## src/rtl/cereal_rx.sv

```systemverilog
// 8N1 serial receiver (idle-high, LSB first): one byte and a one-cycle valid per good frame, frame_err on a low stop bit.
// Define CEREAL_RX_SYNC_EN to put a two-flop synchronizer on rx (adds 2 cycles of latency).
module cereal_rx #(
    parameter int CLKS_PER_BIT = 10417
) (
    input  logic       sysclk,
    input  logic       rst_n,
    input  logic       rx,
    output logic [7:0] data,
    output logic       valid,
    output logic       frame_err,
    output logic       busy
);

    localparam int H     = CLKS_PER_BIT / 2;
    localparam int CNT_W = $clog2(CLKS_PER_BIT);
    localparam logic [CNT_W-1:0] HALF_LAST = CNT_W'(H - 1);
    localparam logic [CNT_W-1:0] BIT_LAST  = CNT_W'(CLKS_PER_BIT - 1);

    typedef enum logic [2:0] {
        S_IDLE,
        S_START,
        S_DATA,
        S_STOP,
        S_BREAK
    } state_t;

    state_t           state;
    state_t           state_nxt;
    logic             rx_s;
    logic [CNT_W-1:0] cnt;
    logic [2:0]       idx;
    logic [7:0]       shreg;
    logic             tick_half;
    logic             tick_bit;
    logic             cnt_clr;
    logic             cnt_inc;
    logic             idx_clr;
    logic             shift_en;
    logic             load_byte;
    logic             flag_err;

`ifdef CEREAL_RX_SYNC_EN
    logic [1:0] sync;

    always_ff @(posedge sysclk or negedge rst_n) begin
        if (!rst_n) begin
            sync <= 2'b11;
        end else begin
            sync <= {sync[0], rx};
        end
    end

    assign rx_s = sync[1];
`else
    assign rx_s = rx;
`endif

    assign tick_half = (cnt == HALF_LAST);
    assign tick_bit  = (cnt == BIT_LAST);

    always_ff @(posedge sysclk or negedge rst_n) begin
        if (!rst_n) begin
            state <= S_IDLE;
        end else begin
            state <= state_nxt;
        end
    end

    always_comb begin
        state_nxt = state;
        case (state)
            S_IDLE:  if (!rx_s) state_nxt = S_START;
            S_START: if (tick_half) state_nxt = rx_s ? S_IDLE : S_DATA;
            S_DATA:  if (tick_bit && idx == 3'd7) state_nxt = S_STOP;
            S_STOP:  if (tick_bit) state_nxt = rx_s ? S_IDLE : S_BREAK;
            S_BREAK: if (rx_s) state_nxt = S_IDLE;
            default: state_nxt = S_IDLE;
        endcase
    end

    always_comb begin
        cnt_clr   = 1'b0;
        cnt_inc   = 1'b0;
        idx_clr   = 1'b0;
        shift_en  = 1'b0;
        load_byte = 1'b0;
        flag_err  = 1'b0;
        busy      = (state != S_IDLE);
        case (state)
            S_IDLE: cnt_clr = !rx_s;
            S_START: begin
                if (tick_half) begin
                    cnt_clr = 1'b1;
                    idx_clr = 1'b1;
                end else begin
                    cnt_inc = 1'b1;
                end
            end
            S_DATA: begin
                if (tick_bit) begin
                    cnt_clr  = 1'b1;
                    shift_en = 1'b1;
                end else begin
                    cnt_inc = 1'b1;
                end
            end
            S_STOP: begin
                if (tick_bit) begin
                    cnt_clr   = 1'b1;
                    load_byte = rx_s;
                    flag_err  = !rx_s;
                end else begin
                    cnt_inc = 1'b1;
                end
            end
            default: ;
        endcase
    end

    // Bit-timing counter and byte assembly; the index wraps from 7 to 0 on its own.
    always_ff @(posedge sysclk or negedge rst_n) begin
        if (!rst_n) begin
            cnt <= '0;
            idx <= '0;
        end else begin
            if (cnt_clr) begin
                cnt <= '0;
            end else if (cnt_inc) begin
                cnt <= cnt + 1'b1;
            end
            if (idx_clr) begin
                idx <= '0;
            end else if (shift_en) begin
                idx <= idx + 1'b1;
            end
        end
    end

    always_ff @(posedge sysclk) begin
        if (shift_en) begin
            shreg[idx] <= rx_s;
        end
    end

    always_ff @(posedge sysclk or negedge rst_n) begin
        if (!rst_n) begin
            data      <= 8'h00;
            valid     <= 1'b0;
            frame_err <= 1'b0;
        end else begin
            valid     <= load_byte;
            frame_err <= flag_err;
            if (load_byte) begin
                data <= shreg;
            end
        end
    end

endmodule

```

## config.mk

```make
export PLATFORM = asap7
export DESIGN_NAME = cereal_rx
export DESIGN_NICKNAME = d
export VERILOG_FILES = /design/src/rtl/cereal_rx.sv
export SDC_FILE = /design/constraint.sdc
export NUM_CORES = 1
export LEC_CHECK = 0
export BUFFER_PORTS_ARGS = -buffer_cell BUFx2_ASAP7_75t_R
export CORE_MARGIN = 1.5
export CORE_UTILIZATION = 50
export CORNER = TC
export DETAILED_ROUTE_END_ITERATION = 8
export PLACE_DENSITY = 0.72
export SYNTH_ARGS = -nofsm -noshare
export SYNTH_HDL_FRONTEND = slang
export SYNTH_SLANG_ARGS = --single-unit
```

## constraint.sdc

```tcl
# times in ps, capacitances in fF
create_clock -name sysclk -period 290 [get_ports sysclk]
set_clock_uncertainty 10 [all_clocks]
set_input_delay 14.5 -clock sysclk [delete_from_list [all_inputs] [get_ports sysclk]]
set_output_delay 14.5 -clock sysclk [all_outputs]
set_load 2 [all_outputs]
```

==> reports/metrics.cfg, run 1 <==
[outcome]
status=finished with violations
violations=negative setup slack

[worst_setup_path]
start_kind=flip-flop
path_depth=6
crit_chain=OR5x1 -> OR4x1 -> BUFx3 -> OR4x1 -> OAI21x1 -> AND3x1
r2r_cells=6
setup.worst_path.end_class=flip-flop
crit_start=cnt[4]
critPathArrivalTime_ps=333
crit_buf_inv=1
required_ps=318
cp-endpoint=cnt[12]
cpMaxStageDelayCell=DFFASRHQNx1
cpPeakStageDelay_ps=69
cp_top_family=simple AND/OR/NAND/NOR gates
crit_type=reg -> reg
r2r-start=cnt[4]
r2r_end=cnt[12]
cp_common_cell=OR4x1
r2r_setup_slack_ps=-15
path_max_fanout=3

[logic_synthesis]
async_reset_ff_share_pct=78.9
avgSynthCellArea_um2=0.141
synth-seq-area-share_pct=46.1
yosysWarningCount=1
syn-cell-area_um2=29.7
synthCells=211
synthMostInstantiatedCell=DFFASRHQNx1
ys_seq_elements=38
synth_commonest_cells=DFFASRHQNx1 (30), INVx1 (28), OAI21x1 (21)
synth_area_leaders=DFFASRHQNx1 (38%), OAI21x1 (8.2%), DFFHQNx1 (7.8%), OR3x1 (4.7%), AND2x2 (4.4%)
synth.distinct_cells=30
ys.flop_type=DFFASRHQNx1
yosysTopAreaCellShare_pct=38.2
yosys.area.top_type=DFFASRHQNx1

[drt]
antenna_left=0
drt_iter0_drc=41
routed_wl_um=591
dr.pass1.iters=3
drc_errors=0
via_per_inst=6.20
via_count=2282
wl_per_cell_um=1.61

[finish]
nets=314
area_delta_synth_final_pct=36.1
n_antenna_cell=0
finalNonFillerCells=368
layout-drive-gt1-share_pct=43.9
final_area_um2=40.5
fin_util_pct=69.8

[cts]
numCtsBuffers=5
clkLatencyLatePin_ps=54
clk_path_buf_depth=2
clkSlewWorstSetupHoldPaths_ps=36
htree_levels=2
cts_root_buffer=BUFx2
clock-sinks=38
cts_tree=done

[power_and_ir_drop]
ir_drop_mv=3.90
power_mw=0.488
sw_frac_of_total_pct=36.5
switching_power_mw=0.178
clock_power_share_pct=17.4
power_frac_comb_pct=49.9
power_density_mw_per_mm2=12100
internal_power_mw=0.310
seqPwrFrac_pct=32.6
power.leakage_nw=39.5

[grt]
grt_max_degree=31
first_global_vias=2205
grt_use_total_pct=6.55
overflow=0
grt_pass1_wl_um=957

[floorplanning]
initial_core_util_pct=51.3
die_area_um2=115
die-width_um=10.7
io_pins=14
fp.coreArea_um2=58.0
die_h_um=10.7
fp-row-count=28

[place]
placedCellCount=337
hpwl_um=387
place_ws_ps=-13.1
io_buffer_count=13
place_congestion=0.515
placed_cell_area_um2=36.3

[sta]
setup_slack_ps=-15.0
fin_tns_setup_ps=-253
drv_slew=0
tightest_slew_ps=132
period_needed_ps=305
fin_crit_sh_pct=105
whs_ps=13.2
setup_violations=32
max_freq_mhz=3280
slew_headroom_pct=58.7
rsz0062_at_grt=true
finalHoldViolations=0

[worst_hold_path]
hp-class=in -> async

[run]
cap_violations=0

cell usage in the layout, fill, tap and decap left out, drive strengths merged, types with 3 or more instances in the layout:
cell type	count
AND2	20
NAND2	14
OR3	16
OAI21	21
DFFHQN	8
NOR2	3
AND4	7
TIEHI	30
OA21	8
OA211	9
AND3	10
OR2	8
AO21	4
DFFASRHQN	30
OR4	4
INV	30
BUF	75
per-layer routing:
metal,vias up,track usage [%],wire (um)
M1,887,-,-
M2,1285,13.3,223
M3,97,14.7,320
M4,13,1.72,35
M5,0,1.75,11
M6,0,0,0
M7,-,0,0
layout make-up:
| type | instances | area, um2 |
|---|---|---|
| tie cells | 30 | 1.31 |
| clock inverters | 2 | 0.146 |
| multi-input cells | 139 | 15.5 |
| inverters | 28 | 1.25 |
| well taps | 56 | 1.63 |
| repair buffers | 69 | 6.44 |
| clock buffers | 6 | 0.539 |
| flip-flops and latches | 38 | 13.7 |
| fillers | 313 | 17.5 |
worst min-delay path, delay by kind of cell:
| family | cells | cell delay [ps] |
|---|---|---|
| buffers and inverters | 4 | 105 |
sequential cells by signal, summed over array words and instances, names as in the netlist:
register and cells:
cnt 14, data 8, frame_err 1, idx 3, shreg 8, state 3
valid 1
cell families (layout without fill, tap and decap cells):
family	after synthesis	after routing	synth area share, %
XOR/XNOR	4	4	2.21
other	1	30	0.147
AO/OA/AOI/OAI	46	46	18.0
AND/OR/NAND/NOR	85	89	26.9
buffers and inverters	37	105	6.67
flip-flops	38	38	46.1
worst min path at each step:
stage | to | start | cells past startpoint | slack, ps
after floorplan | cnt[0] | rst_n | 0 | -17
after global placement | cnt[1] | rst_n | 1 | 31
after detailed placement | cnt[1] | rst_n | 1 | 33
after CTS | cnt[1] | rst_n | 4 | 15
after global routing | valid | rx | 4 | 15
final | cnt[0] | rst_n | 4 | 13
what timing repair did:
action | 4_1_cts | 5_1_grt
gates cloned | 4 | 1
hold buffers | 5 | 0
resized for setup | 16 | 7
setup endpoints to repair | 34 | 31
endpoints found under the hold margin | 31 | 0
pin swaps | 24 | 24
setup buffers | 8 | 5
power by group through the flow:
stage	logic [mW]	registers (mW)	clock network, mW
6_report	0.244	0.159	0.0851
5_1_grt	0.252	0.160	0.0896
4_1_cts	0.226	0.159	0.0858
3_5_place_dp	0.201	0.163	0
3_3_place_gp	0.198	0.164	0
2_1_floorplan	0.130	0.176	0
Power figures use the tool's default switching activity.
==> inputs of run 2 (changes only) <==
--- a/config.mk
+++ b/config.mk
@@ -5,6 +5,7 @@
 export SDC_FILE = /design/constraint.sdc
 export NUM_CORES = 1
 export LEC_CHECK = 0
+export ABC_AREA = 1
 export BUFFER_PORTS_ARGS = -buffer_cell BUFx2_ASAP7_75t_R
 export CORE_MARGIN = 1.5
 export CORE_UTILIZATION = 50
==> run 2 against run 1 <==
Net effect: the flow still finishes with violations (negative setup slack); final area grew 22%; maximum frequency up 3.3%; largest cell class unchanged; largest power group unchanged; sequential cell count stayed put; clock power is 4.2% lower; sequential power decreased by 7%; worst hold slack got worse by 7.6 ps; non-clock buffer count up 6; combinational power increased by 41%; critical path depth increased by 3; setup slack improved by 9.8 ps; via count increased by 17%; area after synthesis rose by 30%.
==> reports/metrics.cfg, run 2 <==
[logic_synthesis]
avgSynthCellArea_um2=0.132  ; -6.5%
synthCells=294  ; +39%
synth_area_leaders=DFFASRHQNx1 (29%), NOR2x1 (9.9%), NAND3x1 (8.3%), OAI21x1 (6.9%), NAND2x1 (6.8%)
synth-seq-area-share_pct=35.4  ; -11 points
yosys.area.top_type=DFFASRHQNx1
async_reset_ff_share_pct=78.9  ; unchanged
syn-cell-area_um2=38.8  ; +30%
yosysTopAreaCellShare_pct=29.3  ; -8.9 points
yosysWarningCount=1  ; unchanged
ys.flop_type=DFFASRHQNx1
synth_commonest_cells=NOR2x1 (44), INVx1 (40), DFFASRHQNx1 (30), NAND2x1 (30), OAI21x1 (23)
synthMostInstantiatedCell=NOR2x1
ys_seq_elements=38  ; unchanged
synth.distinct_cells=30  ; unchanged

[sta]
setup_slack_ps=-5.15  ; +9.84 ps
finalHoldViolations=0  ; unchanged
fin_tns_setup_ps=-35.9  ; +217 ps
max_freq_mhz=3390  ; +3.3%
period_needed_ps=295  ; -9.84 ps
rsz0062_at_grt=true
slew_headroom_pct=58.5  ; -0.23 points
setup_violations=13  ; -59%
fin_crit_sh_pct=102  ; -3.4 points
drv_slew=0  ; unchanged
whs_ps=5.66  ; -7.56 ps
tightest_slew_ps=133  ; +0.725 ps

[grt]
overflow=0  ; unchanged
grt_max_degree=31  ; unchanged
first_global_vias=2584  ; +17%
grt_use_total_pct=6.38  ; -0.17 points
grt_pass1_wl_mm=1.16  ; +21%

[drt]
drc_errors=0  ; unchanged
routed_wl_um=700  ; +18%
antenna_left=0  ; unchanged
via_per_inst=5.78  ; -6.8%
dr.pass1.iters=2  ; -1
wl_per_cell_um=1.51  ; -5.9%
via_count=2675  ; +17%
drt_iter0_drc=29  ; -29%

[finish]
area_delta_synth_final_pct=27.2
n_antenna_cell=0  ; unchanged
fill_cells=396  ; +27%
nets=401  ; +28%
top_register=cnt
layout-drive-gt1-share_pct=36.8  ; -7.1 points
layout_common_cells=BUFx3 (52), NOR2x1 (39), INVx1 (38), DFFASRHQNx1 (30), TIEHIx1 (30)
reg.largest.list=cnt x14, data x8, shreg x8
mostFrequentLayoutCell=BUFx3
largest_register_ffs=14  ; unchanged

[place]
place_ws_ps=-9.98  ; +3.16 ps
io_buffer_count=13  ; unchanged
place_congestion=0.533  ; +3.4%
hpwl_um=529  ; +37%

[power_and_ir_drop]
power_density_mw_per_mm2=11600  ; -3.8%
ir_drop_mv=3.01  ; -23%
power.leakage_nw=43.8  ; +11%

[worst_setup_path]
r2r_end=cnt[4]
setup.worst_path.end_class=flip-flop
cpPeakStageDelay_ps=88  ; +18 ps
r2r_setup_slack_ps=-5  ; +10 ps
r2r_cells=9  ; +3
r2r-start=cnt[13]
cpMaxStageDelayCell=DFFASRHQNx1
crit_chain=AND2x4 -> NAND2x2 -> NOR2x2 -> AOI21x1 -> NOR2x2 -> INVx6 -> NAND2x2 -> NAND2x2 -> AND2x4
path_max_fanout=7  ; +4
crit_type=reg -> reg
cp_common_cell=NAND2x2
required_ps=319  ; about the same
critPathArrivalTime_ps=324  ; -9 ps
start_kind=flip-flop

[floorplanning]
fp-row-count=32  ; +14%
die_area_um2=139  ; +21%
initial_core_util_pct=51.3  ; about the same
die_h_um=11.8  ; +10%
fp.coreArea_um2=75.6  ; +30%
die-width_um=11.8  ; +10%
io_pins=14  ; unchanged

[cts]
htree_levels=2  ; unchanged
clock-sinks=38  ; unchanged
clkSlewWorstSetupHoldPaths_ps=40  ; +4 ps
numCtsBuffers=5  ; unchanged
cts_root_buffer=BUFx2
clkLatencyLatePin_ps=57  ; +3 ps
cts_tree=done
clk_path_buf_depth=2  ; unchanged

[run]
cap_violations=0  ; unchanged

[worst_hold_path]
holdCritStartpoint=rx
holdPathEnd=frame_err
hold_depth=4
hp-class=in -> reg

[outcome]
violations=negative setup slack
status=finished with violations

==> run 2: cell type report <==
type | count | area, um2 | area share [%]
clock buffers | 5 | 0.365 | 0.739
clock inverters | 3 | 0.248 | 0.503
inverters | 49 | 2.41 | 4.88
multi-input cells | 199 | 22.7 | 46.1
flip-flops and latches | 38 | 13.7 | 27.8
well taps | 64 | 1.87 | 3.78
tie cells | 30 | 1.31 | 2.66
repair buffers | 75 | 6.66 | 13.5
==> run 2: critical path, delay by kind of cell (launching register included) <==
kind                   cells  cell delay (ps)
flip-flops                 1               88
AO/OA/AOI/OAI              1               27
AND/OR/NAND/NOR            7              131
buffers and inverters      1               18
==> run 2: how the worst max path moves through the flow <==
stage | start | endpoint
finish | cnt[13] | cnt[4]
global route | cnt[7] | cnt[12]
CTS | cnt[7] | state[1]
detailed placement | cnt[12] | cnt[4]
global placement | cnt[12] | cnt[2]
floorplan | cnt[0] | cnt[2]
==> run 2: layer usage <==
| layer | routed length (um) | GRT usage (%) | vias to the layer above | share of wire (%) |
|---|---|---|---|---|
| M1 | - | - | 1094 | - |
| M2 | 268 | 13.6 | 1482 | 38 |
| M3 | 383 | 14.3 | 86 | 55 |
| M4 | 35 | 1.33 | 13 | 5.0 |
| M5 | 12 | 1.46 | 0 | 1.7 |
| M6 | 0 | 0 | 0 | 0 |
| M7 | 0 | 0 | - | 0 |
==> run 2: power by group <==
group	leakage (nW)	switching, mW	internal, mW
clock network	0.622	0.0587	0.0228
registers	6.04	0.0176	0.130
logic	37.1	0.189	0.154
==> run 2: logic make-up (layout without fill, tap and decap cells) <==
kind of cell	after synthesis	after routing	share of synthesized area, %
AO/OA/AOI/OAI	45	45	12.5
flip-flops	38	38	35.4
XOR/XNOR	2	2	0.828
other	1	30	0.113
buffers and inverters	57	132	8.84
AND/OR/NAND/NOR	151	152	42.4
==> run 2: through the flow <==
step / cell area [um2] / utilization (%) / instances / power [mW]
2_1_floorplan: 40.0 / - / 323 / 0.358
3_3_place_gp: 44.7 / 59.1 / 425 / 0.411
3_5_place_dp: 44.7 / 59.1 / 425 / 0.414
4_1_cts: 47.4 / 62.7 / 452 / 0.539
5_1_grt: 49.3 / 65.2 / 463 / 0.592
6_report: 49.3 / 65.2 / 463 / 0.572
==> run 2: what timing repair did <==
item	CTS	global route
hold endpoints to repair	38	0
pin swaps	14	14
hold buffers	4	0
gates cloned	0	1
endpoints found under the setup margin	25	36
resized for setup	4	16
setup buffers	15	10
==> inputs of run 3 (changes only) <==
==> constraint.sdc (replaced) <==
# times in ps, capacitances in fF
create_clock -name sysclk -period 290 [get_ports sysclk]
set_clock_uncertainty 10 [all_clocks]
set_input_delay 43.5 -clock sysclk [delete_from_list [all_inputs] [get_ports sysclk]]
set_output_delay 43.5 -clock sysclk [all_outputs]
set_load 2 [all_outputs]
==> run 3 against run 2 <==
Net effect: sequential share of layout area is 0.12 points higher; critical path type unchanged; the run still ends with negative setup slack unresolved; clock power down 0.6%; sequential cell count stayed put; critical endpoint unchanged.
==> reports/metrics.cfg, run 3 (same netlist as run 2, synthesis figures left out) <==
[outcome]
status=finished with violations
violations=negative setup slack

[floorplanning]
die_h_um=11.8  ; unchanged
die_area_um2=139  ; unchanged
io_pins=14  ; unchanged
fp-row-count=32  ; unchanged
fp.coreArea_um2=75.6  ; unchanged
initial_core_util_pct=51.3  ; unchanged
die-width_um=11.8  ; unchanged

[cts]
cts_root_buffer=BUFx2
clkSlewWorstSetupHoldPaths_ps=42  ; about the same
clkLatencyLatePin_ps=56  ; about the same
htree_levels=2  ; unchanged
cts_tree=done
clock-sinks=38  ; unchanged
numCtsBuffers=5  ; unchanged
clk_path_buf_depth=2  ; unchanged

[grt]
overflow=0  ; unchanged
grtUsagem4_pct=1.24  ; -0.087 points
m3_usage_pct=14.9  ; +0.64 points
grt_max_degree=31  ; unchanged
grt-busiest-layer=M3
grt_pass1_wl_mm=1.21  ; +4.3%
first_global_vias=2612  ; +1.1%
grt_use_total_pct=6.65  ; +0.28 points
use_m2_pct=14.4  ; +0.73 points

[worst_setup_path]
crit_start=cnt[7]
cp-endpoint=cnt[4]
r2r-start=cnt[7]
r2r_cells=10  ; +1
path_max_fanout=8  ; +1
r2r_end=cnt[4]
start_kind=flip-flop
required_ps=319  ; about the same
critPathArrivalTime_ps=335  ; +11 ps
crit_type=reg -> reg
setup.worst_path.end_class=flip-flop
r2r_setup_slack_ps=-16  ; -11 ps

[place]
io_buffer_count=13  ; unchanged
place_congestion=0.534  ; +0.24%
hpwl_um=534  ; +0.93%

[power_and_ir_drop]
seqPwrFrac_pct=25.5  ; -0.3 points
switching_power_mw=0.267  ; +0.73%
power_density_mw_per_mm2=11800  ; +1.7%
power.leakage_nw=44.1  ; +0.75%
internal_power_mw=0.312  ; +1.7%
ir_drop_mv=3.69  ; +22%
power_frac_comb_pct=60.5  ; +0.6 points
sw_frac_of_total_pct=46.1  ; -0.25 points
clock_power_share_pct=14.0  ; -0.2 points

[sta]
tightest_slew_ps=139  ; +5.75 ps
setup_violations=21  ; +8
rsz0062_at_grt=true
finalHoldViolations=0  ; unchanged
setup_slack_ps=-16.0  ; -10.9 ps
slew_headroom_pct=56.7  ; -1.8 points
max_freq_mhz=3270  ; -3.6%
drv_slew=0  ; unchanged
fin_tns_setup_ps=-169  ; -133 ps
period_needed_ps=306  ; +10.9 ps
fin_crit_sh_pct=106  ; +3.8 points

[finish]
top_register=cnt
layout-drive-gt1-share_pct=35.3  ; -1.5 points
fin_util_pct=64.9  ; -0.29 points
largest_register_ffs=14  ; unchanged
mostFrequentLayoutCell=BUFx3
nets=401  ; unchanged
layout_common_cells=BUFx3 (54), NOR2x1 (40), INVx1 (39), DFFASRHQNx1 (30), TIEHIx1 (30)
n_antenna_cell=0  ; unchanged
area_delta_synth_final_pct=26.7
reg.largest.list=cnt x14, data x8, shreg x8

[drt]
via_per_inst=5.83  ; +0.97%
via_count=2701  ; +0.97%
dr.pass1.iters=4  ; +2
drt_iter0_drc=62  ; +110%
routed_wl_um=725  ; +3.6%
wl_per_cell_um=1.57  ; +3.6%
antenna_left=0  ; unchanged
drc_errors=0  ; unchanged

[run]
cap_violations=0  ; unchanged

[worst_hold_path]
hp-class=in -> async

run 3: what timing repair did:
item                                    CTS  global route
pin swaps                                17             8
endpoints found under the setup margin   24            35
endpoints found under the hold margin    29             0
setup buffers                            18            10
hold buffers                              1             0
gates resized for setup                   9             5
run 3: power by group through the flow:
stage	Sequential, mW	Clock (mW)	Combinational [mW]
floorplan	0.161	0	0.197
global placement	0.161	0	0.251
detailed placement	0.161	0	0.253
CTS	0.147	0.0826	0.329
global route	0.149	0.0867	0.364
finish	0.148	0.0810	0.350
run 3: worst min path at each step:
stage / startpoint / to / slack, ps / cells past startpoint
finish: rst_n / data[6] / 10 / 2
CTS: rst_n / data[4] / 11 / 2
global route: rst_n / data[4] / 14 / 2
floorplan: rst_n / cnt[0] / 12 / 0
global placement: shreg[1] / shreg[1] / 56 / 2
detailed placement: shreg[1] / shreg[1] / 56 / 2
run 3: layer usage:
metal  up-vias  routed length, um
M4          18                 44
M6           0                  0
M5           0                 14
M7           -                  0
M2        1482                268
M3         105                397
M1        1096                  -
run 3: critical path, stage by stage, from the launching register on:
cell	delay, ps
DFFASRHQNx1	90
INVx3	17
NOR2x2	13
NAND2x2	18
NOR2x2	13
AOI21x1	28
NOR2x2	30
INVx6	21
NAND2x2	15
NAND2x2	12
AND2x4	18
run 3: cell type report:
cell class / count / area (um2)
clock buffers: 5 / 0.365
clock inverters: 3 / 0.248
fillers: 392 / 26.5
inverters: 49 / 2.38
multi-input cells: 198 / 22.3
flip-flops and latches: 38 / 13.7
well taps: 64 / 1.87
tie cells: 30 / 1.31
repair buffers: 76 / 6.91
run 3: per-stage QoR:
step | setup WS (ps) | cells | hold slack (ps) | area, um2 | power, mW
detailed placement | -9.78 | 426 | 56.1 | 44.7 | 0.414
CTS | -11.5 | 453 | 10.9 | 47.9 | 0.559
global placement | -5.88 | 426 | 55.9 | 44.7 | 0.411
finish | -16.0 | 463 | 9.68 | 49.1 | 0.579
global route | -23.3 | 463 | 13.9 | 49.1 | 0.600
floorplan | -6.42 | 323 | 12.3 | 40.0 | 0.358
